The PDK used here is ASAP7 with modified .lib files: the timing, capacitance and power values were changed, while the .lef, .gds and wire RC files are unchanged. All results below are for the modified .lib, and differ from what the original PDK gives.

`src/rtl/clock_divider_bank_if.sv`:
```
// Configuration and status bundle shared between clock_divider_bank and its controller.
interface clock_divider_bank_if #(
   parameter int NUM_CH = 8,
   parameter int DIV_W  = 8
);
   localparam int CH_W = (NUM_CH > 1) ? $clog2(NUM_CH) : 1;

   logic              cfg_valid;
   logic              cfg_ready;
   logic [CH_W-1:0]   cfg_ch;
   logic [DIV_W-1:0]  cfg_div;
   logic              cfg_en;
   logic              sync_req;
   logic [NUM_CH-1:0] clk_out;
   logic [NUM_CH-1:0] clk_tick;
   logic [NUM_CH-1:0] clk_valid;
   logic              cfg_err;

   modport master (
      output cfg_valid, cfg_ch, cfg_div, cfg_en, sync_req,
      input  cfg_ready, clk_out, clk_tick, clk_valid, cfg_err
   );

   modport slave (
      input  cfg_valid, cfg_ch, cfg_div, cfg_en, sync_req,
      output cfg_ready, clk_out, clk_tick, clk_valid, cfg_err
   );
endinterface

```
`src/rtl/clock_divider_bank.sv`:
```
// Bank of independent integer clock dividers with glitch-free ratio changes,
// per-channel stability qualification and a global phase realign.
//
// state  | meaning
// ST_OFF | channel stopped, clk_out low, never holds a pending request
// ST_RUN | counter cycling 0..D-1, shadow request applied only at wrap or sync
module clock_divider_bank #(
   parameter int NUM_CH         = 8,
   parameter int DIV_W          = 8,
   parameter int STABLE_PERIODS = 4
) (
   input  logic                ref_clk,
   input  logic                rst,
   clock_divider_bank_if.slave bus
);
   localparam int CH_W  = (NUM_CH > 1) ? $clog2(NUM_CH) : 1;
   localparam int STB_W = $clog2(STABLE_PERIODS + 1);

   typedef enum logic {ST_OFF = 1'b0, ST_RUN = 1'b1} ch_state_t;

   logic              w_hs;
   logic              w_illegal;
   logic              w_legal_hs;
   logic [NUM_CH-1:0] w_pend;
   logic [NUM_CH-1:0] w_out;
   logic [NUM_CH-1:0] w_tick;
   logic [NUM_CH-1:0] w_valid;
   logic              r_err;

   assign bus.cfg_ready = !w_pend[bus.cfg_ch];
   assign w_hs          = bus.cfg_valid && bus.cfg_ready;
   assign w_illegal     = bus.cfg_en && (bus.cfg_div < DIV_W'(2));
   assign w_legal_hs    = w_hs && !w_illegal;

   always_ff @(posedge ref_clk or posedge rst) begin
      if (rst) r_err <= 1'b0;
      else     r_err <= w_hs && w_illegal;
   end

   assign bus.cfg_err   = r_err;
   assign bus.clk_out   = w_out;
   assign bus.clk_tick  = w_tick;
   assign bus.clk_valid = w_valid;

   for (genvar g = 0; g < NUM_CH; g++) begin : g_ch
      ch_state_t        r_state, w_state_nx;
      logic [DIV_W-1:0] r_d, w_d_nx;
      logic [DIV_W-1:0] r_cnt, w_cnt_nx, w_cnt_inc;
      logic [DIV_W-1:0] r_sh_d, w_sh_d_nx;
      logic             r_sh_en, w_sh_en_nx;
      logic             r_pend, w_pend_nx;
      logic [STB_W-1:0] r_stab, w_stab_nx;
      logic             r_out, w_out_nx;
      logic             r_tick, w_tick_nx;
      logic             r_valid;
      logic             w_sel, w_wrap, w_req, w_req_en;
      logic [DIV_W-1:0] w_req_d;
      logic [DIV_W:0]   w_half;

      assign w_sel     = w_legal_hs && (bus.cfg_ch == CH_W'(g));
      assign w_wrap    = (r_cnt == r_d - DIV_W'(1));
      assign w_cnt_inc = r_cnt + DIV_W'(1);
      assign w_half    = ({1'b0, r_d} + (DIV_W+1)'(1)) >> 1;
      // A request accepted on the boundary edge itself is applied without a pending stop.
      assign w_req     = r_pend || w_sel;
      assign w_req_d   = r_pend ? r_sh_d  : bus.cfg_div;
      assign w_req_en  = r_pend ? r_sh_en : bus.cfg_en;

      always_comb begin
         w_state_nx = r_state;
         w_d_nx     = r_d;
         w_cnt_nx   = r_cnt;
         w_sh_d_nx  = r_sh_d;
         w_sh_en_nx = r_sh_en;
         w_pend_nx  = r_pend;
         w_stab_nx  = r_stab;
         w_out_nx   = r_out;
         w_tick_nx  = 1'b0;
         case (r_state)
            ST_OFF: begin
               if (w_sel && bus.cfg_en) begin
                  w_state_nx = ST_RUN;
                  w_d_nx     = bus.cfg_div;
                  w_cnt_nx   = '0;
                  w_stab_nx  = '0;
                  w_out_nx   = 1'b1;
                  w_tick_nx  = 1'b1;
               end
            end
            ST_RUN: begin
               if (bus.sync_req || w_wrap) begin
                  w_cnt_nx  = '0;
                  w_pend_nx = 1'b0;
                  if (w_req && !w_req_en) begin
                     w_state_nx = ST_OFF;
                     w_stab_nx  = '0;
                     w_out_nx   = 1'b0;
                  end else begin
                     w_out_nx  = 1'b1;
                     w_tick_nx = 1'b1;
                     if (w_req) w_d_nx = w_req_d;
                     if (bus.sync_req || w_req)
                        w_stab_nx = '0;
                     else if (r_stab != STB_W'(STABLE_PERIODS))
                        w_stab_nx = r_stab + STB_W'(1);
                  end
               end else begin
                  w_cnt_nx = w_cnt_inc;
                  w_out_nx = ({1'b0, w_cnt_inc} < w_half);
                  if (w_sel) begin
                     w_sh_d_nx  = bus.cfg_div;
                     w_sh_en_nx = bus.cfg_en;
                     w_pend_nx  = 1'b1;
                  end
               end
            end
         endcase
      end

      always_ff @(posedge ref_clk or posedge rst) begin
         if (rst) begin
            r_state <= ST_OFF;
            r_d     <= '0;
            r_cnt   <= '0;
            r_sh_d  <= '0;
            r_sh_en <= 1'b0;
            r_pend  <= 1'b0;
            r_stab  <= '0;
            r_out   <= 1'b0;
            r_tick  <= 1'b0;
            r_valid <= 1'b0;
         end else begin
            r_state <= w_state_nx;
            r_d     <= w_d_nx;
            r_cnt   <= w_cnt_nx;
            r_sh_d  <= w_sh_d_nx;
            r_sh_en <= w_sh_en_nx;
            r_pend  <= w_pend_nx;
            r_stab  <= w_stab_nx;
            r_out   <= w_out_nx;
            r_tick  <= w_tick_nx;
            r_valid <= (w_stab_nx == STB_W'(STABLE_PERIODS));
         end
      end

      assign w_pend[g]  = r_pend;
      assign w_out[g]   = r_out;
      assign w_tick[g]  = r_tick;
      assign w_valid[g] = r_valid;
   end
endmodule

```
`src/flat_wrapper.sv`:
```
// flat-port wrapper written by rule: the top's interface ports become plain ports
module clock_divider_bank_flat 
#(
   parameter int NUM_CH         = 8,
   parameter int DIV_W          = 8,
   parameter int STABLE_PERIODS = 4
)
  (ref_clk, rst, bus_cfg_valid, bus_cfg_ch, bus_cfg_div, bus_cfg_en, bus_sync_req, bus_cfg_ready, bus_clk_out, bus_clk_tick, bus_clk_valid, bus_cfg_err);
  clock_divider_bank_if #(.NUM_CH(NUM_CH), .DIV_W(DIV_W)) bus_i ();
  input  logic ref_clk;
  input  logic rst;
  input wire logic [$bits(bus_i.cfg_valid)-1:0] bus_cfg_valid;
  input wire logic [$bits(bus_i.cfg_ch)-1:0] bus_cfg_ch;
  input wire logic [$bits(bus_i.cfg_div)-1:0] bus_cfg_div;
  input wire logic [$bits(bus_i.cfg_en)-1:0] bus_cfg_en;
  input wire logic [$bits(bus_i.sync_req)-1:0] bus_sync_req;
  output wire logic [$bits(bus_i.cfg_ready)-1:0] bus_cfg_ready;
  output wire logic [$bits(bus_i.clk_out)-1:0] bus_clk_out;
  output wire logic [$bits(bus_i.clk_tick)-1:0] bus_clk_tick;
  output wire logic [$bits(bus_i.clk_valid)-1:0] bus_clk_valid;
  output wire logic [$bits(bus_i.cfg_err)-1:0] bus_cfg_err;
  assign bus_i.cfg_valid = bus_cfg_valid;
  assign bus_i.cfg_ch = bus_cfg_ch;
  assign bus_i.cfg_div = bus_cfg_div;
  assign bus_i.cfg_en = bus_cfg_en;
  assign bus_i.sync_req = bus_sync_req;
  assign bus_cfg_ready = bus_i.cfg_ready;
  assign bus_clk_out = bus_i.clk_out;
  assign bus_clk_tick = bus_i.clk_tick;
  assign bus_clk_valid = bus_i.clk_valid;
  assign bus_cfg_err = bus_i.cfg_err;
  clock_divider_bank #(.NUM_CH(NUM_CH), .DIV_W(DIV_W), .STABLE_PERIODS(STABLE_PERIODS)) u_core (.ref_clk(ref_clk), .rst(rst), .bus(bus_i));
endmodule
```
`config.mk`:
```
export PLATFORM = asap7
export DESIGN_NAME = clock_divider_bank_flat
export DESIGN_NICKNAME = d
export VERILOG_FILES = /design/src/rtl/clock_divider_bank_if.sv /design/src/rtl/clock_divider_bank.sv /design/src/flat_wrapper.sv
export SDC_FILE = /design/constraint.sdc
export NUM_CORES = 1
export LEC_CHECK = 0
export BUFFER_PORTS_ARGS = -buffer_cell BUFx2_ASAP7_75t_R
export CORE_MARGIN = 1.2
export CORE_UTILIZATION = 55
export CORNER = TC
export CTS_CLUSTER_DIAMETER = 40
export CTS_CLUSTER_SIZE = 12
export DETAILED_ROUTE_END_ITERATION = 8
export PLACE_DENSITY = 0.74
export SETUP_SLACK_MARGIN = 15.0
export SLEW_MARGIN = 20
export SYNTH_ARGS = -nofsm -noshare
export SYNTH_HDL_FRONTEND = slang
export SYNTH_SLANG_ARGS = --single-unit
export TC_NLDM_LIB_FILES = /design/modified/asap7sc7p5t_AO_RVT_TT_nldm_211120.lib /design/modified/asap7sc7p5t_INVBUF_RVT_TT_nldm_220122.lib /design/modified/asap7sc7p5t_OA_RVT_TT_nldm_211120.lib /design/modified/asap7sc7p5t_SIMPLE_RVT_TT_nldm_211120.lib /design/modified/asap7sc7p5t_SEQ_RVT_TT_nldm_220123.lib
export TNS_END_PERCENT = 5
```
`constraint.sdc`:
```
# times in ps, capacitances in fF
create_clock -name ref_clk -period 2020 [get_ports ref_clk]
set_input_delay 303 -clock ref_clk [delete_from_list [all_inputs] [get_ports ref_clk]]
set_output_delay 303 -clock ref_clk [all_outputs]
set_load 0.5 [all_outputs]
```
`asap7_excerpts/config.mk`:
```
# Excerpt of asap7/config.mk
# A value set with ?= is a default, which the design's own settings replace.
export DONT_USE_CELLS          = *x1p*_ASAP7* *xp*_ASAP7*
export DONT_USE_CELLS          += SDF* ICG*
export PLACE_DENSITY ?= 0.60
export MIN_ROUTING_LAYER       ?= M2
export MIN_CLK_ROUTING_LAYER   ?= M4
export MAX_ROUTING_LAYER       ?= M7
```
`asap7_excerpts/tech.lef`:
```
# Excerpt of asap7/lef/asap7_tech_1x_201209.lef
LAYER M1
  TYPE ROUTING ;
  DIRECTION VERTICAL ;
  PITCH 0.036 ;
  WIDTH 0.018 ;
END M1
LAYER M2
  TYPE ROUTING ;
  DIRECTION HORIZONTAL ;
  WIDTH 0.018 ;
  PITCH 0.045 0.036 ;
END M2
LAYER M3
  TYPE ROUTING ;
  DIRECTION VERTICAL ;
  PITCH 0.036 ;
  WIDTH 0.018 ;
END M3
LAYER M4
  TYPE ROUTING ;
  DIRECTION HORIZONTAL ;
  PITCH 0.048 ;
  WIDTH 0.024 ;
END M4
LAYER M5
  TYPE ROUTING ;
  DIRECTION VERTICAL ;
  PITCH 0.048 ;
  WIDTH 0.024 ;
END M5
LAYER M6
  TYPE ROUTING ;
  DIRECTION HORIZONTAL ;
  PITCH 0.064 ;
  WIDTH 0.032 ;
END M6
LAYER M7
  TYPE ROUTING ;
  DIRECTION VERTICAL ;
  PITCH 0.064 ;
  WIDTH 0.032 ;
  TYPE ROUTING ;
  DIRECTION VERTICAL ;
END M7
# Excerpt of asap7/lef/asap7sc7p5t_28_R_1x_220121a.lef
SITE asap7sc7p5t
  CLASS CORE ;
  SIZE 0.054 BY 0.270 ;
END asap7sc7p5t
```
`asap7_excerpts/setRC.tcl`:
```
# Excerpt of asap7/setRC.tcl
# Resistance in kohm and capacitance in fF, per um of wire. Final timing uses extracted values instead.
set_layer_rc -layer M2 -resistance 4.62311E-02 -capacitance 1.84542E-01
set_layer_rc -layer M3 -resistance 3.63251E-02 -capacitance 1.53955E-01
set_layer_rc -layer M4 -resistance 2.03083E-02 -capacitance 1.89434E-01
set_layer_rc -layer M5 -resistance 1.93005E-02 -capacitance 1.71593E-01
set_layer_rc -layer M6 -resistance 1.18619E-02 -capacitance 1.76146E-01
set_layer_rc -layer M7 -resistance 1.25311E-02 -capacitance 1.47030E-01
set_wire_rc -signal -resistance 3.23151E-02 -capacitance 1.73323E-01
set_wire_rc -clock -resistance 5.13971E-02 -capacitance 1.44549E-01
```
`asap7_excerpts/modified/cells.lib`:
```
/* modified .lib: these are not the original PDK's values */
/* Excerpt of the modified library that the flow read. It holds, for a selection of cell families,
   the type with the most total area after synthesis. It also covers part of the worst setup path
   after synthesis. Some of that path's arcs have their delay table, with only the index points near
   the path's slews and loads. Further tables are examples, with their first few index points only.
   Units and nominal conditions, the same in each file, are given once. Everything else is left out.
   */
/* /design/modified/asap7sc7p5t_AO_RVT_TT_nldm_211120.lib (modified) */
library (asap7sc7p5t_AO_RVT_TT_nldm_211120) {
  delay_model : table_lookup;
  capacitive_load_unit (1,ff);
  leakage_power_unit : "1pW";
  time_unit : "1ps";
  voltage_unit : "1V";
  nom_voltage : 0.7;
  lu_table_template (delay_template_7x7_x1) {
    variable_1 : input_net_transition;
    variable_2 : total_output_net_capacitance;
  }
  cell (AO21x1_ASAP7_75t_R) {
    area : 0.08748;
    leakage_power () {
      value : 80.0798;
    }
    pin (Y) {
      direction : output;
      function : "(A1 * A2) + (B)";
      timing () {
        related_pin : "A1";
        timing_sense : positive_unate;
        timing_type : combinational;
        cell_rise (delay_template_7x7_x1) {
          index_1 ("5, 10");
          index_2 ("0.72, 1.44, 2.88");
          values ( \
            "20.3625, 24.3591, 31.6214", \
            "21.7155, 25.7102, 32.9658" \
          );
        }
      }
    }
    pin (A1) {
      direction : input;
      capacitance : 0.66167;
      rise_capacitance : 0.66167;
      fall_capacitance : 0.6515;
    }
    pin (A2) {
      direction : input;
      capacitance : 0.678324;
      rise_capacitance : 0.678324;
      fall_capacitance : 0.677836;
    }
    pin (B) {
      direction : input;
      capacitance : 0.679177;
      rise_capacitance : 0.671767;
      fall_capacitance : 0.679177;
    }
  }
}
/* /design/modified/asap7sc7p5t_INVBUF_RVT_TT_nldm_220122.lib (modified) */
library (asap7sc7p5t_INVBUF_RVT_TT_nldm_211120) {
  lu_table_template (delay_template_7x7_x1) {
    variable_1 : input_net_transition;
    variable_2 : total_output_net_capacitance;
  }
  cell (BUFx2_ASAP7_75t_R) {
    area : 0.0729;
    leakage_power () {
      value : 107.777;
    }
    pin (Y) {
      direction : output;
      function : "A";
      timing () {
        related_pin : "A";
        timing_sense : positive_unate;
        timing_type : combinational;
        cell_rise (delay_template_7x7_x1) {
          index_1 ("5, 10, 20, 40, 80");
          index_2 ("1.44, 2.88, 5.76, 11.52");
          values ( \
            "26.0514, 31.1519, 40.3431, 57.9392", \
            "28.7861, 33.7794, 43.139, 60.6304", \
            "33.7557, 38.7828, 47.9334, 65.4206", \
            "41.9962, 47.1808, 56.4268, 73.9889", \
            "53.1628, 58.5018, 67.8148, 85.4713" \
          );
        }
      }
    }
    pin (A) {
      direction : input;
      capacitance : 0.448794;
      rise_capacitance : 0.448794;
      fall_capacitance : 0.448753;
    }
  }
  cell (INVx1_ASAP7_75t_R) {
    area : 0.04374;
    leakage_power () {
      value : 41.4386;
    }
    pin (Y) {
      direction : output;
      function : "!A";
      timing () {
        related_pin : "A";
        timing_sense : negative_unate;
        timing_type : combinational;
        cell_fall (delay_template_7x7_x1) {
          index_1 ("20, 40, 80");
          index_2 ("2.88, 5.76, 11.52");
          values ( \
            "27.0505, 40.7146, 68.2065", \
            "36.1373, 51.522, 78.8728", \
            "48.799, 69.2995, 100.013" \
          );
        }
      }
    }
    pin (A) {
      direction : input;
      capacitance : 0.582732;
      rise_capacitance : 0.582732;
      fall_capacitance : 0.582468;
    }
  }
}
/* /design/modified/asap7sc7p5t_OA_RVT_TT_nldm_211120.lib (modified) */
library (asap7sc7p5t_OA_RVT_TT_nldm_211120) {
  lu_table_template (delay_template_7x7_x1) {
    variable_1 : input_net_transition;
    variable_2 : total_output_net_capacitance;
  }
  power_lut_template (power_template_7x7_x1) {
    variable_1 : input_transition_time;
    variable_2 : total_output_net_capacitance;
  }
  cell (OA21x2_ASAP7_75t_R) {
    area : 0.10206;
    leakage_power () {
      value : 115.584;
    }
    pin (Y) {
      direction : output;
      function : "(A1 * B) + (A2 * B)";
      timing () {
        related_pin : "A1";
        timing_sense : positive_unate;
        timing_type : combinational;
        cell_rise (delay_template_7x7_x1) {
          index_1 ("20, 40, 80");
          index_2 ("1.44, 2.88, 5.76");
          values ( \
            "45.2424, 51.5765, 62.7533", \
            "54.9862, 61.4574, 72.604", \
            "68.4107, 75.0558, 86.3184" \
          );
        }
      }
      internal_power () {
        related_pin : "B";
        when : "(!A1 * A2)";
        rise_power (power_template_7x7_x1) {
          index_1 ("5, 10, 20");
          index_2 ("1.44, 2.88");
          values ( \
            "0.267746, 0.280685", \
            "0.262038, 0.274587", \
            "0.255587, 0.261397" \
          );
        }
      }
    }
    pin (A1) {
      direction : input;
      capacitance : 0.465935;
      rise_capacitance : 0.459602;
      fall_capacitance : 0.465935;
    }
    pin (A2) {
      direction : input;
      capacitance : 0.491308;
      rise_capacitance : 0.490496;
      fall_capacitance : 0.491308;
    }
    pin (B) {
      direction : input;
      capacitance : 0.481029;
      rise_capacitance : 0.481029;
      fall_capacitance : 0.474693;
    }
  }
}
/* /design/modified/asap7sc7p5t_SIMPLE_RVT_TT_nldm_211120.lib (modified) */
library (asap7sc7p5t_SIMPLE_RVT_TT_nldm_211120) {
  lu_table_template (delay_template_7x7_x1) {
    variable_1 : input_net_transition;
    variable_2 : total_output_net_capacitance;
  }
  power_lut_template (power_template_7x7_x1) {
    variable_1 : input_transition_time;
    variable_2 : total_output_net_capacitance;
  }
  cell (AND3x1_ASAP7_75t_R) {
    area : 0.08748;
    leakage_power () {
      value : 42.3192;
    }
    pin (Y) {
      direction : output;
      function : "(A * B * C)";
      timing () {
        related_pin : "A";
        timing_sense : positive_unate;
        timing_type : combinational;
        cell_rise (delay_template_7x7_x1) {
          index_1 ("5, 10");
          index_2 ("0.72, 1.44, 2.88");
          values ( \
            "30.2264, 35.4461, 44.3728", \
            "32.0146, 37.2996, 46.1237" \
          );
        }
      }
    }
    pin (A) {
      direction : input;
      capacitance : 0.542575;
      rise_capacitance : 0.541974;
      fall_capacitance : 0.542575;
    }
    pin (B) {
      direction : input;
      capacitance : 0.508774;
      rise_capacitance : 0.508774;
      fall_capacitance : 0.497813;
    }
    pin (C) {
      direction : input;
      capacitance : 0.508107;
      rise_capacitance : 0.508107;
      fall_capacitance : 0.496135;
    }
  }
  cell (MAJx2_ASAP7_75t_R) {
    area : 0.13122;
    leakage_power () {
      value : 114.052;
    }
    pin (Y) {
      direction : output;
      function : "(A * B) + (A * C) + (B * C)";
      timing () {
        related_pin : "A";
        timing_sense : positive_unate;
        timing_type : combinational;
        cell_rise (delay_template_7x7_x1) {
          index_1 ("5, 10, 20");
          index_2 ("1.44, 2.88, 5.76");
          values ( \
            "28.5665, 33.6356, 42.2424", \
            "30.5111, 35.57, 44.1765", \
            "34.7751, 39.8143, 48.4197" \
          );
        }
      }
    }
    pin (A) {
      direction : input;
      capacitance : 0.752999;
      rise_capacitance : 0.75254;
      fall_capacitance : 0.752999;
    }
    pin (B) {
      direction : input;
      capacitance : 1.42091;
      rise_capacitance : 1.40965;
      fall_capacitance : 1.42091;
    }
    pin (C) {
      direction : input;
      capacitance : 1.20835;
      rise_capacitance : 1.20835;
      fall_capacitance : 1.2073;
    }
  }
  cell (NAND2x1_ASAP7_75t_R) {
    area : 0.08748;
    leakage_power () {
      value : 45.6178;
    }
    pin (Y) {
      direction : output;
      function : "(!A) + (!B)";
      timing () {
        related_pin : "B";
        timing_sense : negative_unate;
        timing_type : combinational;
        cell_rise (delay_template_7x7_x1) {
          index_1 ("20, 40, 80");
          index_2 ("1.44, 2.88");
          values ( \
            "16.9477, 22.878", \
            "22.7374, 30.1851", \
            "31.0035, 41.0929" \
          );
        }
      }
      internal_power () {
        related_pin : "B";
        rise_power (power_template_7x7_x1) {
          index_1 ("5, 10");
          index_2 ("0.72, 1.44, 2.88");
          values ( \
            "0.238491, 0.247978, 0.255662", \
            "0.229108, 0.236541, 0.245139" \
          );
        }
      }
    }
    pin (A) {
      direction : input;
      capacitance : 0.851557;
      rise_capacitance : 0.851557;
      fall_capacitance : 0.820415;
    }
    pin (B) {
      direction : input;
      capacitance : 0.851685;
      rise_capacitance : 0.850405;
      fall_capacitance : 0.851685;
    }
  }
  cell (NOR2x1_ASAP7_75t_R) {
    area : 0.08748;
    leakage_power () {
      value : 51.6996;
    }
    pin (Y) {
      direction : output;
      function : "(!A * !B)";
      timing () {
        related_pin : "A";
        timing_sense : negative_unate;
        timing_type : combinational;
        cell_rise (delay_template_7x7_x1) {
          index_1 ("5, 10, 20");
          index_2 ("0.72, 1.44");
          values ( \
            "11.3003, 14.7164", \
            "13.1311, 16.5741", \
            "16.0377, 19.869" \
          );
        }
      }
    }
    pin (A) {
      direction : input;
      capacitance : 1.15156;
      rise_capacitance : 1.1083;
      fall_capacitance : 1.15156;
    }
    pin (B) {
      direction : input;
      capacitance : 1.16976;
      rise_capacitance : 1.16976;
      fall_capacitance : 1.16692;
    }
  }
  cell (OR3x1_ASAP7_75t_R) {
    area : 0.08748;
    leakage_power () {
      value : 61.2476;
    }
    pin (Y) {
      direction : output;
      function : "(A) + (B) + (C)";
    }
    pin (A) {
      direction : input;
      capacitance : 0.508698;
      rise_capacitance : 0.508698;
      fall_capacitance : 0.506894;
    }
    pin (B) {
      direction : input;
      capacitance : 0.475633;
      rise_capacitance : 0.465899;
      fall_capacitance : 0.475633;
    }
    pin (C) {
      direction : input;
      capacitance : 0.475879;
      rise_capacitance : 0.465237;
      fall_capacitance : 0.475879;
    }
  }
  cell (OR5x1_ASAP7_75t_R) {
    area : 0.11664;
    pin (Y) {
      direction : output;
      function : "(A) + (B) + (C) + (D) + (E)";
      timing () {
        related_pin : "B";
        timing_sense : positive_unate;
        timing_type : combinational;
        cell_fall (delay_template_7x7_x1) {
          index_1 ("40, 80, 160");
          index_2 ("0.72, 1.44");
          values ( \
            "55.0347, 60.1918", \
            "63.9229, 69.3039", \
            "77.1655, 82.7468" \
          );
        }
      }
    }
    pin (A) {
      direction : input;
      capacitance : 0.444328;
      rise_capacitance : 0.444328;
      fall_capacitance : 0.443155;
    }
    pin (B) {
      direction : input;
      capacitance : 0.403914;
      rise_capacitance : 0.394014;
      fall_capacitance : 0.403914;
    }
    pin (C) {
      direction : input;
      capacitance : 0.402485;
      rise_capacitance : 0.392302;
      fall_capacitance : 0.402485;
    }
    pin (D) {
      direction : input;
      capacitance : 0.403027;
      rise_capacitance : 0.393055;
      fall_capacitance : 0.403027;
    }
    pin (E) {
      direction : input;
      capacitance : 0.435112;
      rise_capacitance : 0.424418;
      fall_capacitance : 0.435112;
    }
  }
  cell (TIEHIx1_ASAP7_75t_R) {
    area : 0.04374;
    leakage_power () {
      value : 0.36827;
    }
    pin (H) {
      direction : output;
      function : "1";
    }
  }
  cell (XNOR2x2_ASAP7_75t_R) {
    area : 0.16038;
    leakage_power () {
      value : 104.076;
    }
    pin (Y) {
      direction : output;
      function : "(A * B) + (!A * !B)";
      timing () {
        related_pin : "A";
        timing_sense : positive_unate;
        timing_type : combinational;
        when : "B";
        cell_rise (delay_template_7x7_x1) {
          index_1 ("5, 10, 20");
          index_2 ("1.44, 2.88, 5.76");
          values ( \
            "24.1316, 28.2042, 35.1981", \
            "25.404, 29.476, 36.4713", \
            "27.8814, 31.9399, 38.9092" \
          );
        }
      }
    }
    pin (A) {
      direction : input;
      capacitance : 1.03101;
      rise_capacitance : 1.0265;
      fall_capacitance : 1.03101;
    }
    pin (B) {
      direction : input;
      capacitance : 0.996769;
      rise_capacitance : 0.996769;
      fall_capacitance : 0.885916;
    }
  }
}
/* /design/modified/asap7sc7p5t_SEQ_RVT_TT_nldm_220123.lib (modified) */
library (asap7sc7p5t_SEQ_RVT_TT_nldm_220123) {
  lu_table_template (delay_template_7x7) {
    variable_1 : input_net_transition;
    variable_2 : total_output_net_capacitance;
  }
  power_lut_template (passive_power_template_7x1) {
    variable_1 : input_transition_time;
  }
  cell (DFFASRHQNx1_ASAP7_75t_R) {
    area : 0.37908;
    leakage_power () {
      value : 199.103;
    }
    pin (QN) {
      direction : output;
      function : "IQN";
      timing () {
        related_pin : "CLK";
        timing_sense : non_unate;
        timing_type : rising_edge;
        cell_rise (delay_template_7x7) {
          index_1 ("5, 10");
          index_2 ("0.72, 1.44, 2.88");
          values ( \
            "73.339, 80.7558, 92.9523", \
            "75.8053, 83.2197, 95.4245" \
          );
        }
      }
    }
    pin (CLK) {
      direction : input;
      capacitance : 0.59714;
      rise_capacitance : 0.59714;
      fall_capacitance : 0.594814;
      internal_power () {
        when : "(!D * !RESETN * !SETN * !QN)";
        rise_power (passive_power_template_7x1) {
          index_1 ("5, 10");
          values ( \
            "0.371149, 0.36711" \
          );
        }
      }
    }
    pin (D) {
      direction : input;
      capacitance : 0.724566;
      rise_capacitance : 0.724566;
      fall_capacitance : 0.720794;
    }
    pin (RESETN) {
      direction : input;
      capacitance : 0.954329;
      rise_capacitance : 0.954329;
      fall_capacitance : 0.951148;
    }
    pin (SETN) {
      direction : input;
      capacitance : 1.39249;
      rise_capacitance : 1.38964;
      fall_capacitance : 1.39249;
    }
    ff (IQN,IQNN) {
      clear : "!SETN";
      clocked_on : "CLK";
      next_state : "!D";
      preset : "!RESETN";
    }
  }
}
```
(results with the modified .lib)
==> The excerpt's cells in the synthesized netlist <==
{ "synth_cells_by_type": {"columns": ["cell", "count", "area_um2"], "rows": [
  ["DFFASRHQNx1", 265, 100.456],
  ["OA21x2", 215, 21.943],
  ["NAND2x1", 220, 19.246],
  ["AO21x1", 165, 14.434],
  ["BUFx2", 179, 13.049],
  ["XNOR2x2", 76, 12.189],
  ["NOR2x1", 104, 9.098],
  ["OR3x1", 84, 7.348],
  ["INVx1", 165, 7.217],
  ["AND3x1", 58, 5.074],
  ["MAJx2", 8, 1.050],
  ["OR5x1", 3, 0.350],
  ["TIEHIx1", 1, 0.044],
  ["types not in the excerpt (34)", 479, 59.457],
  ["total", 2022, 270.955]
]} }

==> Cell delays on the worst setup path before layout <==
No wires, ideal clock.
{ "synth_launch": {"path_type": "input to register", "input_arrival_ps": 303.0} }
{ "synth_path_arcs": {"columns": ["cell", "arc", "edges", "input_transition_ps", "fanout", "output_load_fF", "arc_delay_ps"], "rows": [
  ["BUFx2", "A to Y", "rise to rise", 0.0, 7, 4.60, 33.9],
  ["INVx1", "A to Y", "rise to fall", 36.4, 8, 5.49, 48.2],
  ["OR5x1", "B to Y", "fall to fall", 62.3, 2, 0.91, 61.4],
  ["OA211x2", "B to Y", "fall to fall", 21.1, 1, 0.45, 66.1],
  ["BUFx2", "A to Y", "fall to fall", 21.3, 9, 7.65, 54.2],
  ["NAND2x1", "B to Y", "fall to rise", 45.5, 6, 2.76, 31.0],
  ["OA211x2", "A2 to Y", "rise to rise", 42.8, 2, 1.51, 63.6],
  ["OR2x2", "A to Y", "rise to rise", 27.2, 1, 0.45, 27.2],
  ["BUFx2", "A to Y", "rise to rise", 8.5, 7, 5.55, 41.7],
  ["BUFx2", "A to Y", "rise to rise", 42.6, 10, 5.78, 57.2],
  ["OA21x2", "A1 to Y", "rise to rise", 44.9, 1, 0.72, 53.4]
]} }
{ "synth_path_end": {"t_arrival_ps": 840.9, "required_ps": 1982.2, "slack_ps": 1141.3} }

(results with the modified .lib)
==> results.md <==
* Die Ht at 24.6 microns
* Capture point of the worst reg-to-reg path: u_core.g_ch[6].r_d[2]$_DFFE_PP0P_
* Synth Flop Type: DFFASRHQNx1
* Final Skew at 13.3 ps
* Setup crit end: bus_cfg_ready
* Final hold vios at 0
* RSZ-0062 raised after global routing: false
* Initial DRC Count at 432
* Cell Rows at 81
* CTS Buf Count at 26
* Leak at 130 nW
* Type of the worst min-delay path: flip-flop to flip-flop
* All-Layer GR Usage at 0.0985
* FF+latch count, synth at 265
* Worst setup SP type: input port
* Nets at 2183
* Hold buffers post-CTS at 0
* # setup viols final at 0
* Worst-skew pair later-pin latency at 147 ps
* Largest net degree at the start of global routing at 72
* Fmax at 1.15 GHz
* Largest family of logic cells by synthesized area: compound AO/OA/AOI/OAI gates
* Time the worst path needs with I/O delays and setup at 870 ps
* Crit path from: bus_cfg_ch[1]
* Synth async-reset ratio at 1.00
* Final period util at 0.431
* XOR/XNOR Fraction of Synth Area at 0.0675
* Max_cap viols at 0
* Hpwl dp at 3550 microns
* Worst Hold Launch: u_core.g_ch[2].r_stab[2]$_DFF_PP0_
* Unique masters post-synth at 47
* Max IR drop VDD at 1.17 mV
* Post_cts resized at 0
* Root Driver: BUFx8
* Status: completed
* Layout fillers at 2543
* Num ports at 42
* Sequential share of the synthesized area at 0.371
* Vias in the first global route at 16400
* Worst endpoint required time at 1717 ps
* Worst slew margin at 0.197
* Synth warn at 1
* Die W at 24.6 microns
* Worst reg2reg setup slack at 1250 ps
* Synth Area per Inst at 0.134 sq um
* Clock transition at the registers of the reported paths at 20 ps
* IO Port Bufs at 41
* Fraction of the mapped netlist area in adder cells at 0.00387
* Measured slew at the worst slew-check pin at 257 ps
* Post-CTS Setup Bufs at 0
* Max Slew Vio Count at 0
* Sum of negative setup slack at 0 ps
* Die ar. at 605 sq um
* DR vias at 18500
* R2r startpoint: u_core.g_ch[6].r_d[0]$_DFFE_PP0P_
* Htree depth at 1
* First-pass GRT wire length at 8170 microns
* Synth Instances at 2022
* Compound-Gate Fraction of Synth Area at 0.264
* WHS Path Cells at 1
* CP endpoint kind: output port
* DRC Markers at 0
* Crit path DAT at 567 ps
* CTS tree: built
* Ant. Diodes at 0
* PwrDens at 3290 nW/um^2
* Vias per cell at 7.94
* WL/cell at 2.17 microns
* Core area at 484 sq um
* Post-DRT Antenna Nets at 0
* Clock sink count at 265
* Simple-Gate Fraction of Synth Area at 0.213
* Final Hold Slack at 91.9 ps
* Drt total wl at 5060 microns
* Crit path max fanout at 9
* Post-Syn Area at 271 sq um
* Clk buf depth at 3
* Starting density of the core at 0.560
* Share of layout cells above drive strength 1 at 0.267
* Crit Path Category: input port to output port
* TritonRoute pass-1 iters at 4
* GP Congestion at 0.593
* R2r worst-path depth at 11
* GRT overflow at 0
* Area grow syn2layout at 5.07%
cell usage after synthesis (7+ instances only):
cell type    count  share of area
OR3x1           84          0.027
AO221x1         22          0.012
AND4x1          14         0.0053
NOR3x1          19          0.011
AOI22x1          7         0.0038
AND5x1          11         0.0047
OA211x2         45          0.019
AND2x2          49          0.016
DFFASRHQNx1    265           0.37
AOI21x1         25          0.011
OR4x1           16         0.0060
OA21x2         215          0.081
AO21x1         165          0.053
AOI211x1        11         0.0071
XNOR2x2         76          0.045
OR2x2           46          0.015
AO32x1          21         0.0090
NAND2x1        220          0.071
XOR2x2          38          0.022
NOR2x1         104          0.034
OAI21x1         56          0.024
MAJx2            8         0.0039
BUFx2          179          0.048
AO22x1          22          0.011
AND3x1          58          0.019
OAI22x1         32          0.017
INVx1          165          0.027
per-stage QoR:
step / cells / worst slack [ps] / util / cell area, sq um / power, mW
3_5_place_dp: 2299 / 1041 / 0.570 / 276 / 0.723
2_1_floorplan: 2286 / 340 / - / 283 / 0.730
3_3_place_gp: 2299 / 1057 / 0.570 / 276 / 0.718
4_1_cts: 2328 / 1154 / 0.588 / 284 / 0.936
6_report: 2330 / 1150 / 0.588 / 285 / 0.936
5_1_grt: 2330 / 1147 / 0.588 / 285 / 0.961
cells in the final DEF (no fill, tap or decap), types with 7 or more instances in the layout:
master	count
AND2x2	49
AND5x1	11
MAJx2	8
AOI22x1	7
OAI22x1	32
AO221x1	22
AO22x1	22
AO32x1	21
NOR3x1	19
OA211x2	45
AOI211x1	11
AND3x1	58
BUFx2	41
NAND2x1	220
OA21x2	215
OR3x1	84
INVx1	165
OR2x2	46
AND4x1	14
OR4x1	16
OAI21x1	56
AO21x1	165
BUFx16f	24
XNOR2x2	76
TIEHIx1	265
NOR2x1	104
DFFASRHQNx1	265
XOR2x2	38
AOI21x1	25
kinds of logic (layout without fill, tap and decap cells):
family	count (synthesis)	in the layout
AOI/OAI and AO/OA	644	644
xor gates and xnor gates	114	114
adders and majority gates	8	8
buffers and inverters	360	242
DFF	265	265
other	1	265
and+or+nand+nor	630	630
area by class of cell:
class	instances	area, sq um	area share
Multi-Input combinational cell	1396	148	0.521
Sequential cell	265	100	0.353
Tie cell	265	11.6	0.0407
Clock buffer	27	8.22	0.0289
Inverter	166	7.32	0.0257
Tap cell	162	4.72	0.0166
Timing Repair Buffer	47	3.75	0.0132
Clock inverter	2	0.233	0.000819
critical path, cell delays in order:
cell and delay (ps):
BUFx2 40, INVx2 26, OA211x2 84, OR3x1 47, NAND2x1 27, BUFx2 37
where the power goes:
part           total [mW]  switching [mW]  internal, mW
clock               0.215          0.0662         0.148
combinational       0.390           0.131         0.260
sequential          0.331          0.0715         0.260
how the worst min path moves through the flow:
| stage | end | slack [ps] |
|---|---|---|
| after floorplan | u_core.g_ch[3].r_stab[2]$_DFF_PP0_ | 88 |
| after global placement | u_core.g_ch[3].r_stab[2]$_DFF_PP0_ | 93 |
| after detailed placement | u_core.g_ch[2].r_stab[2]$_DFF_PP0_ | 93 |
| after CTS | u_core.g_ch[2].r_stab[2]$_DFF_PP0_ | 92 |
| after global routing | u_core.g_ch[3].r_stab[2]$_DFF_PP0_ | 96 |
| final | u_core.g_ch[2].r_stab[2]$_DFF_PP0_ | 92 |
registers in the layout, indices dropped and copies added (netlist names):
name / flops
u_core.g_ch.r_valid: 8
u_core.g_ch.r_sh_d: 64
u_core.g_ch.r_state: 8
u_core.g_ch.r_sh_en: 8
u_core.bus.cfg_err: 1
u_core.g_ch.r_tick: 8
u_core.g_ch.r_cnt: 64
u_core.g_ch.r_out: 8
u_core.g_ch.r_pend: 8
u_core.g_ch.r_d: 64
u_core.g_ch.r_stab: 24
routing by layer:
layer,wire [microns],track usage,up-vias
M7,0,0,-
M3,2600,0.206,956
M4,452,0.0180,77
M2,1890,0.238,10600
M5,118,0.0173,0
M6,0,0,0
M1,-,-,6889
(Power assumes the default switching activity.)
